$ cat src/rtl/cache_way_array_if.sv
// Writeback port of the cache way array: dirty lines offered by the flush walker.
// A line transfers on every rising edge where wb_valid && wb_ready; wb_index/tag/data
// stay stable from wb_valid rising until that edge, and wb_valid never drops without it.
interface cache_way_array_if #(
    parameter int IDX_W      = 3,
    parameter int TAG_WIDTH  = 9,
    parameter int LINE_WIDTH = 128
);
    logic                  wb_valid;
    logic                  wb_ready;
    logic [IDX_W-1:0]      wb_index;
    logic [TAG_WIDTH-1:0]  wb_tag;
    logic [LINE_WIDTH-1:0] wb_data;

    modport master (output wb_valid, wb_index, wb_tag, wb_data, input wb_ready);
    modport slave  (input wb_valid, wb_index, wb_tag, wb_data, output wb_ready);
endinterface

$ cat src/rtl/cache_way_array.sv
// One cache way: per-index valid/dirty/tag/data with combinational lookup, byte-masked
// modify, a flush walker that writes back dirty lines, and a live dirty-line count.
module cache_way_array #(
    parameter int NUM_SETS   = 8,
    parameter int TAG_WIDTH  = 9,
    parameter int LINE_WIDTH = 128,
    parameter int IDX_W      = $clog2(NUM_SETS)
) (
    input  logic                    clk,
    input  logic                    rst_n,
    input  logic [IDX_W-1:0]        rd_index,
    output logic                    out_valid,
    output logic                    out_dirty,
    output logic [TAG_WIDTH-1:0]    out_tag,
    output logic [LINE_WIDTH-1:0]   out_data,
    input  logic                    wr_en,
    input  logic                    wr_type,
    input  logic [IDX_W-1:0]        wr_index,
    input  logic [TAG_WIDTH-1:0]    wr_tag,
    input  logic [LINE_WIDTH-1:0]   wr_data,
    input  logic [LINE_WIDTH/8-1:0] wr_byte_en,
    output logic                    wr_accept,
    input  logic                    flush_req,
    input  logic                    flush_inv,
    cache_way_array_if.master       wb,
    output logic                    busy,
    output logic                    flush_done,
    output logic [IDX_W:0]          dirty_count,
    output logic [1:0]              walk_state
);
    localparam int NBYTES = LINE_WIDTH / 8;

    typedef enum logic [1:0] {ST_IDLE = 2'd0, ST_SCAN = 2'd1, ST_DONE = 2'd2} walk_state_e;

    walk_state_e           state_q, state_d;
    logic [NUM_SETS-1:0]   valid_q, dirty_q;
    logic [TAG_WIDTH-1:0]  tag_q  [NUM_SETS];
    logic [LINE_WIDTH-1:0] data_q [NUM_SETS];
    logic [IDX_W-1:0]      scan_idx_q;
    logic                  inv_q;
    logic [IDX_W:0]        dirty_count_q;

    logic                  cur_dirty, scan_last, scan_advance, scan_start, wb_valid_c;
    logic                  fill_commit, mod_commit, cnt_inc, cnt_dec;
    logic [LINE_WIDTH-1:0] merged;

    assign out_valid   = valid_q[rd_index];
    assign out_dirty   = dirty_q[rd_index];
    assign out_tag     = tag_q[rd_index];
    assign out_data    = data_q[rd_index];
    assign wr_accept   = wr_en & ~busy;
    assign dirty_count = dirty_count_q;
    assign walk_state  = state_q;

    assign fill_commit = wr_accept & ~wr_type;
    assign mod_commit  = wr_accept & wr_type & valid_q[wr_index];
    assign cur_dirty   = valid_q[scan_idx_q] & dirty_q[scan_idx_q];
    assign scan_last   = (scan_idx_q == IDX_W'(NUM_SETS - 1));

    assign wb.wb_valid = wb_valid_c;
    assign wb.wb_index = scan_idx_q;
    assign wb.wb_tag   = tag_q[scan_idx_q];
    assign wb.wb_data  = data_q[scan_idx_q];

    always_comb begin
        merged = data_q[wr_index];
        for (int i = 0; i < NBYTES; i++) begin
            if (wr_byte_en[i]) merged[i*8 +: 8] = wr_data[i*8 +: 8];
        end
    end

    // Walker state register and next-state/output decode.
    always_ff @(posedge clk or negedge rst_n) begin
        if (!rst_n) state_q <= ST_IDLE;
        else        state_q <= state_d;
    end

    always_comb begin
        state_d      = state_q;
        busy         = 1'b0;
        flush_done   = 1'b0;
        wb_valid_c   = 1'b0;
        scan_advance = 1'b0;
        scan_start   = 1'b0;
        case (state_q)
            ST_IDLE: begin
                if (flush_req) begin
                    state_d    = ST_SCAN;
                    scan_start = 1'b1;
                end
            end
            ST_SCAN: begin
                busy         = 1'b1;
                wb_valid_c   = cur_dirty;
                scan_advance = ~cur_dirty | wb.wb_ready;
                if (scan_advance && scan_last) state_d = ST_DONE;
            end
            ST_DONE: begin
                flush_done = 1'b1;
                state_d    = ST_IDLE;
            end
            default: state_d = ST_IDLE;
        endcase
    end

    always_ff @(posedge clk or negedge rst_n) begin
        if (!rst_n) begin
            scan_idx_q <= '0;
            inv_q      <= 1'b0;
        end else if (scan_start) begin
            scan_idx_q <= '0;
            inv_q      <= flush_inv;
        end else if (scan_advance) begin
            scan_idx_q <= scan_idx_q + IDX_W'(1);
        end
    end

    // Writes are never accepted during SCAN, so write and walker updates never collide.
    always_ff @(posedge clk or negedge rst_n) begin
        if (!rst_n) begin
            valid_q <= '0;
            dirty_q <= '0;
        end else begin
            if (fill_commit) begin
                valid_q[wr_index] <= 1'b1;
                dirty_q[wr_index] <= 1'b0;
            end else if (mod_commit) begin
                dirty_q[wr_index] <= 1'b1;
            end
            if (scan_advance) begin
                dirty_q[scan_idx_q] <= 1'b0;
                if (inv_q) valid_q[scan_idx_q] <= 1'b0;
            end
        end
    end

    always_ff @(posedge clk) begin
        if (fill_commit) begin
            tag_q[wr_index]  <= wr_tag;
            data_q[wr_index] <= wr_data;
        end else if (mod_commit) begin
            data_q[wr_index] <= merged;
        end
    end

    assign cnt_inc = mod_commit & ~dirty_q[wr_index];
    assign cnt_dec = (fill_commit & valid_q[wr_index] & dirty_q[wr_index]) |
                     (scan_advance & cur_dirty);

    always_ff @(posedge clk or negedge rst_n) begin
        if (!rst_n)       dirty_count_q <= '0;
        else if (cnt_inc) dirty_count_q <= dirty_count_q + (IDX_W+1)'(1);
        else if (cnt_dec) dirty_count_q <= dirty_count_q - (IDX_W+1)'(1);
    end
endmodule

$ cat src/flat_wrapper.sv
// flat-port wrapper written by rule: the top's interface ports become plain ports
module cache_way_array_flat 
#(
    parameter int NUM_SETS   = 8,
    parameter int TAG_WIDTH  = 9,
    parameter int LINE_WIDTH = 128,
    parameter int IDX_W      = $clog2(NUM_SETS)
)
  (clk, rst_n, rd_index, out_valid, out_dirty, out_tag, out_data, wr_en, wr_type, wr_index, wr_tag, wr_data, wr_byte_en, wr_accept, flush_req, flush_inv, busy, flush_done, dirty_count, walk_state, wb_wb_valid, wb_wb_index, wb_wb_tag, wb_wb_data, wb_wb_ready);
  cache_way_array_if #(.IDX_W(IDX_W), .TAG_WIDTH(TAG_WIDTH), .LINE_WIDTH(LINE_WIDTH)) wb_i ();
  input  logic clk;
  input  logic rst_n;
  input  logic [IDX_W-1:0] rd_index;
  output logic out_valid;
  output logic out_dirty;
  output logic [TAG_WIDTH-1:0] out_tag;
  output logic [LINE_WIDTH-1:0] out_data;
  input  logic wr_en;
  input  logic wr_type;
  input  logic [IDX_W-1:0] wr_index;
  input  logic [TAG_WIDTH-1:0] wr_tag;
  input  logic [LINE_WIDTH-1:0] wr_data;
  input  logic [LINE_WIDTH/8-1:0] wr_byte_en;
  output logic wr_accept;
  input  logic flush_req;
  input  logic flush_inv;
  output logic busy;
  output logic flush_done;
  output logic [IDX_W:0] dirty_count;
  output logic [1:0] walk_state;
  output wire logic [$bits(wb_i.wb_valid)-1:0] wb_wb_valid;
  output wire logic [$bits(wb_i.wb_index)-1:0] wb_wb_index;
  output wire logic [$bits(wb_i.wb_tag)-1:0] wb_wb_tag;
  output wire logic [$bits(wb_i.wb_data)-1:0] wb_wb_data;
  input wire logic [$bits(wb_i.wb_ready)-1:0] wb_wb_ready;
  assign wb_wb_valid = wb_i.wb_valid;
  assign wb_wb_index = wb_i.wb_index;
  assign wb_wb_tag = wb_i.wb_tag;
  assign wb_wb_data = wb_i.wb_data;
  assign wb_i.wb_ready = wb_wb_ready;
  cache_way_array #(.NUM_SETS(NUM_SETS), .TAG_WIDTH(TAG_WIDTH), .LINE_WIDTH(LINE_WIDTH), .IDX_W(IDX_W)) u_core (.clk(clk), .rst_n(rst_n), .rd_index(rd_index), .out_valid(out_valid), .out_dirty(out_dirty), .out_tag(out_tag), .out_data(out_data), .wr_en(wr_en), .wr_type(wr_type), .wr_index(wr_index), .wr_tag(wr_tag), .wr_data(wr_data), .wr_byte_en(wr_byte_en), .wr_accept(wr_accept), .flush_req(flush_req), .flush_inv(flush_inv), .wb(wb_i), .busy(busy), .flush_done(flush_done), .dirty_count(dirty_count), .walk_state(walk_state));
endmodule
$ cat config.mk
export PLATFORM = asap7
export DESIGN_NAME = cache_way_array_flat
export DESIGN_NICKNAME = d
export VERILOG_FILES = /design/src/rtl/cache_way_array_if.sv /design/src/rtl/cache_way_array.sv /design/src/flat_wrapper.sv
export SDC_FILE = /design/constraint.sdc
export NUM_CORES = 1
export LEC_CHECK = 0
export ABC_AREA = 1
export BUFFER_PORTS_ARGS = -buffer_cell BUFx2_ASAP7_75t_R
export CAP_MARGIN = 5
export CORE_AREA = 1 1 56.8 40.3
export CORNER = TC
export DETAILED_ROUTE_END_ITERATION = 12
export DIE_AREA = 0 0 57.8 41.3
export RECOVER_POWER = 25
export SYNTH_ARGS = -nofsm -noshare
export SYNTH_HDL_FRONTEND = slang
export SYNTH_SLANG_ARGS = --single-unit
$ cat constraint.sdc
# times in ps, capacitances in fF
create_clock -name clk -period 730 [get_ports clk]
set_input_delay 219 -clock clk [delete_from_list [all_inputs] [get_ports clk]]
set_output_delay 219 -clock clk [all_outputs]
set_load 1 [all_outputs]
==> summary.md <==
| Metric | Value |
|---|---|
| Outcome | finished, final reports clean |
| LEAKAGE | between 700 and 800 nW |
| # DRC | 0 |
| R2R setup slack | about 110 ps |
| RR Endpoint | u_core.data_q[3][10]$_DFFE_PP_ |
| Cells on worst reg2reg path | 11 |
| Htree depth | 2 |
| Max VDD drop | 4.44 mV |
| Fin crit period | ~730 ps |
| Vias | slightly below 70000 |
| Post-Route WL | around 26000 um |
| Core ar. | between 0.002 and 0.0025 mm^2 |
| # diodes | 0 |
| Clock root cell | BUFx16f |
| Die Y-Extent | about 41 um |
| Area delta synth->final | 8.07% |
| IO buf count | 454 |
| Arrival time worst endpoint | 510 ps |
| Crit Path Max Fanout | just over 60 |
| Hold Fails Final Rpt | 0 |
| Worst hold path type | flop to flop |
| Sw Ratio | 0.349 |
| Psw | 3.80 mW |
| Prevailing post-synth register cell | DFFHQNx1 |
| Clock Latency Late Sink | slightly below 100 ps |
| Vias/cell | between 8 and 9 |
| Largest cells by area after synthesis | DFFHQNx1 37%, AO21x1 26%, NOR2x1 13%, INVx1 4.1%, BUFx2 4.0% |
| Die width | 57.8 um |
| Yosys reg bits | around 1100 |
| Reg power frac | 0.418 |
| Overall power | approximately 11 mW |
| Clk sink count | between 1000 and 1500 |
| Total clock buffers created by CTS | between 50 and 60 |
| Reg-to-Reg Start | u_core.walk_state[1]$_DFFE_PN0P_ |
| WS Path Type | input pin to primary output |
| Antenna-violating nets left | 0 |
| Element type at the critical path start | input pin |
| Yosys warnings | 1 |
| Initial drt markers | roughly 1700 |
| Logic pwr share | 0.431 |
| Cell Area, Synth | between 800 and 900 um^2 |
| Pint | roughly 7.1 mW |
| Final worst-path cycle share | 0.999 |
| Ratio of cells with drive above 1 in the final layout | 0.142 |
| Top cell type's share of synthesized area | 0.369 |
| GPL Wtd Cong | ~0.58 |
| DIE AREA | 0.00239 mm^2 |
| Critical path launch point | rd_index[1] |
| Cell accounting for the most synthesized area | DFFHQNx1 |
| Worst setup path endpoint | out_data[31] |
| MaxCap Viol Count | 0 |
| HPWL after DPL | ~16000 um |
| Final Setup Violations | 0 |
| Worst slew pin tran | approximately 300 ps |
| Slew HR | 0.0605 |
| First-pass GRT wire length | ~36000 um |
| Top Ports | between 400 and 500 |
| Initial Utilization | 0.397 |
| Post-Syn Instances | approximately 7300 |
| CTS tree | built |
| FMAX | 1.37 GHz |
| Hold_buf cts | 0 |
| RSZ-0062 raised after global routing | no |
| Fin. max-slew vios | 0 |
| Post-synthesis sequential area ratio | 0.380 |
| Post-synth cell types | 36 |
| Setup TNS | 0 ps |
| FP Rows | 145 |
| Detailed-router iteration count before antenna repair | 4 |
| CP required | 511 ps |
| Reg clk slew, reported paths | between 15 and 20 ps |
| Total GRT Usage | 0.122 |
| Clock power frac | 0.151 |
| Clk buf depth | 3 |
| Pwr Density | approximately 12000 mW/mm^2 |
| Avg Inst Size Synth | 0.118 um^2 |
| Async S/R FF share, synth | 0.0232 |
| GRT overflow | 0 |
| Number of global-route vias before repair | 57500 |
| Worst Skew | 10.4 ps |
| Nets | 7804 |
| Pin count of the biggest net entering global routing | roughly 120 |
| CP endpoint kind | primary output |
| Routed len/inst | between 3 and 4 um |
final cells by class:
cell class                      instances  area [um^2]
Clock inverter                         15         1.74
Tap cell                              437         12.7
Tie cell                               26         1.14
Sequential cell                      1122          329
Clock buffer                           93         31.6
Inverter                              823         36.5
Timing Repair Buffer                  737         62.5
Fill cell                           10800         1250
Multi-Input combinational cell       4868          460
state kept, by name (all words and copies together), names as in the netlist:
name and cells:
u_core.valid_q 8, u_core.data_q 1024, u_core.walk_state 2, u_core.dirty_q 8
u_core.wb.wb_index 3, u_core.dirty_count 4, u_core.tag_q 72, u_core.inv_q 1
per-layer routing:
| metal | GRT usage | up-vias | routed length [um] | share of wire |
|---|---|---|---|---|
| M1 | - | 25400 | - | - |
| M2 | 0.316 | 37400 | 10500 | 0.41 |
| M3 | 0.231 | 4768 | 11300 | 0.44 |
| M4 | 0.0344 | 458 | 3190 | 0.12 |
| M5 | 0.0168 | 2 | 539 | 0.021 |
| M6 | 0 | 0 | 3 | 0.00012 |
| M7 | 0 | - | 0 | 0 |
cells by family after synthesis:
group,after synthesis,synth area share
AO/OA/AOI/OAI,3381,0.379
AND/OR/NAND/NOR,1481,0.151
buffers and inverters,1351,0.0882
flip-flops,1122,0.380
XOR/XNOR,5,0.000926
adder cells (fa/ha/maj),1,0.000236
other,1,0.0000505
power by group through the flow:
stage	Sequential (mW)	Combinational [mW]	Clock [mW]
3_5_place_dp	4.60	4.67	0
4_1_cts	4.54	4.70	1.66
5_1_grt	4.61	4.93	1.71
2_1_floorplan	4.48	3.72	0
3_3_place_gp	4.61	4.64	0
6_report	4.55	4.70	1.65
Yosys cell counts, drive strengths merged, types with 15 or more instances:
| cell type | count |
|---|---|
| AND2 | 15 |
| AO21 | 2639 |
| AO22 | 244 |
| AO221 | 135 |
| AOI21 | 34 |
| BUF | 528 |
| DFFASRHQN | 26 |
| DFFHQN | 1096 |
| INV | 823 |
| NAND2 | 180 |
| NOR2 | 1264 |
| OA21 | 139 |
| OAI21 | 21 |
| OAI22 | 162 |
through the flow:
stage,worst slack (ps),utilization,area [um^2],cells,hold slack (ps)
after floorplan,95.0,-,867,7367,66.6
after global placement,28.4,0.413,902,8008,68.9
after detailed placement,26.8,0.413,902,8008,68.7
after CTS,8.95,0.429,936,8119,69.4
after global routing,0.519,0.429,936,8121,71.6
final,0.987,0.429,936,8121,69.4
worst min-delay path by stage:
stage	from	endpoint	slack, ps	cells after the start
floorplan	u_core.tag_q[0][7]$_DFFE_PP_	u_core.tag_q[0][7]$_DFFE_PP_	67	2
global placement	u_core.tag_q[0][6]$_DFFE_PP_	u_core.tag_q[0][6]$_DFFE_PP_	69	2
detailed placement	u_core.tag_q[0][2]$_DFFE_PP_	u_core.tag_q[0][2]$_DFFE_PP_	69	2
CTS	u_core.tag_q[0][7]$_DFFE_PP_	u_core.tag_q[0][7]$_DFFE_PP_	69	2
global route	u_core.tag_q[1][6]$_DFFE_PP_	u_core.tag_q[1][6]$_DFFE_PP_	72	2
finish	u_core.tag_q[0][6]$_DFFE_PP_	u_core.tag_q[0][6]$_DFFE_PP_	69	2
what timing repair did:
item	CTS	global route
resized for setup	1	8
pin swaps	0	3
cloned	0	2
setup endpoints to repair	3	29
setup buffers	3	0
layout by cell type (no fill, tap or decap), types with 5 or more instances in the layout:
cell and n:
AND2x2 15, AND3x1 10, AND4x1 7, AO21x1 2582, AO21x2 57, AO221x1 135
AO22x1 244, AOI21x1 34, BUFx10 16, BUFx16f 7, BUFx2 505, BUFx24 62
BUFx3 170, BUFx4f 12, BUFx6f 53, DFFASRHQNx1 26, DFFHQNx1 1096, INVx1 808
INVx2 6, INVx3 7, INVx4 6, NAND2x1 178, NOR2x1 1256, NOR2x2 8
OA21x2 139, OA22x2 5, OAI21x1 21, OAI22x1 162, TIEHIx1 26
critical path: stages:
cell and delay (ps):
BUFx8 25, INVx5 30, BUFx6f 36, AO21x1 49, AO21x1 23, AO21x1 24, NAND2x1 19, BUFx2 24
Note: power is estimated with default switching activity, not from simulation.
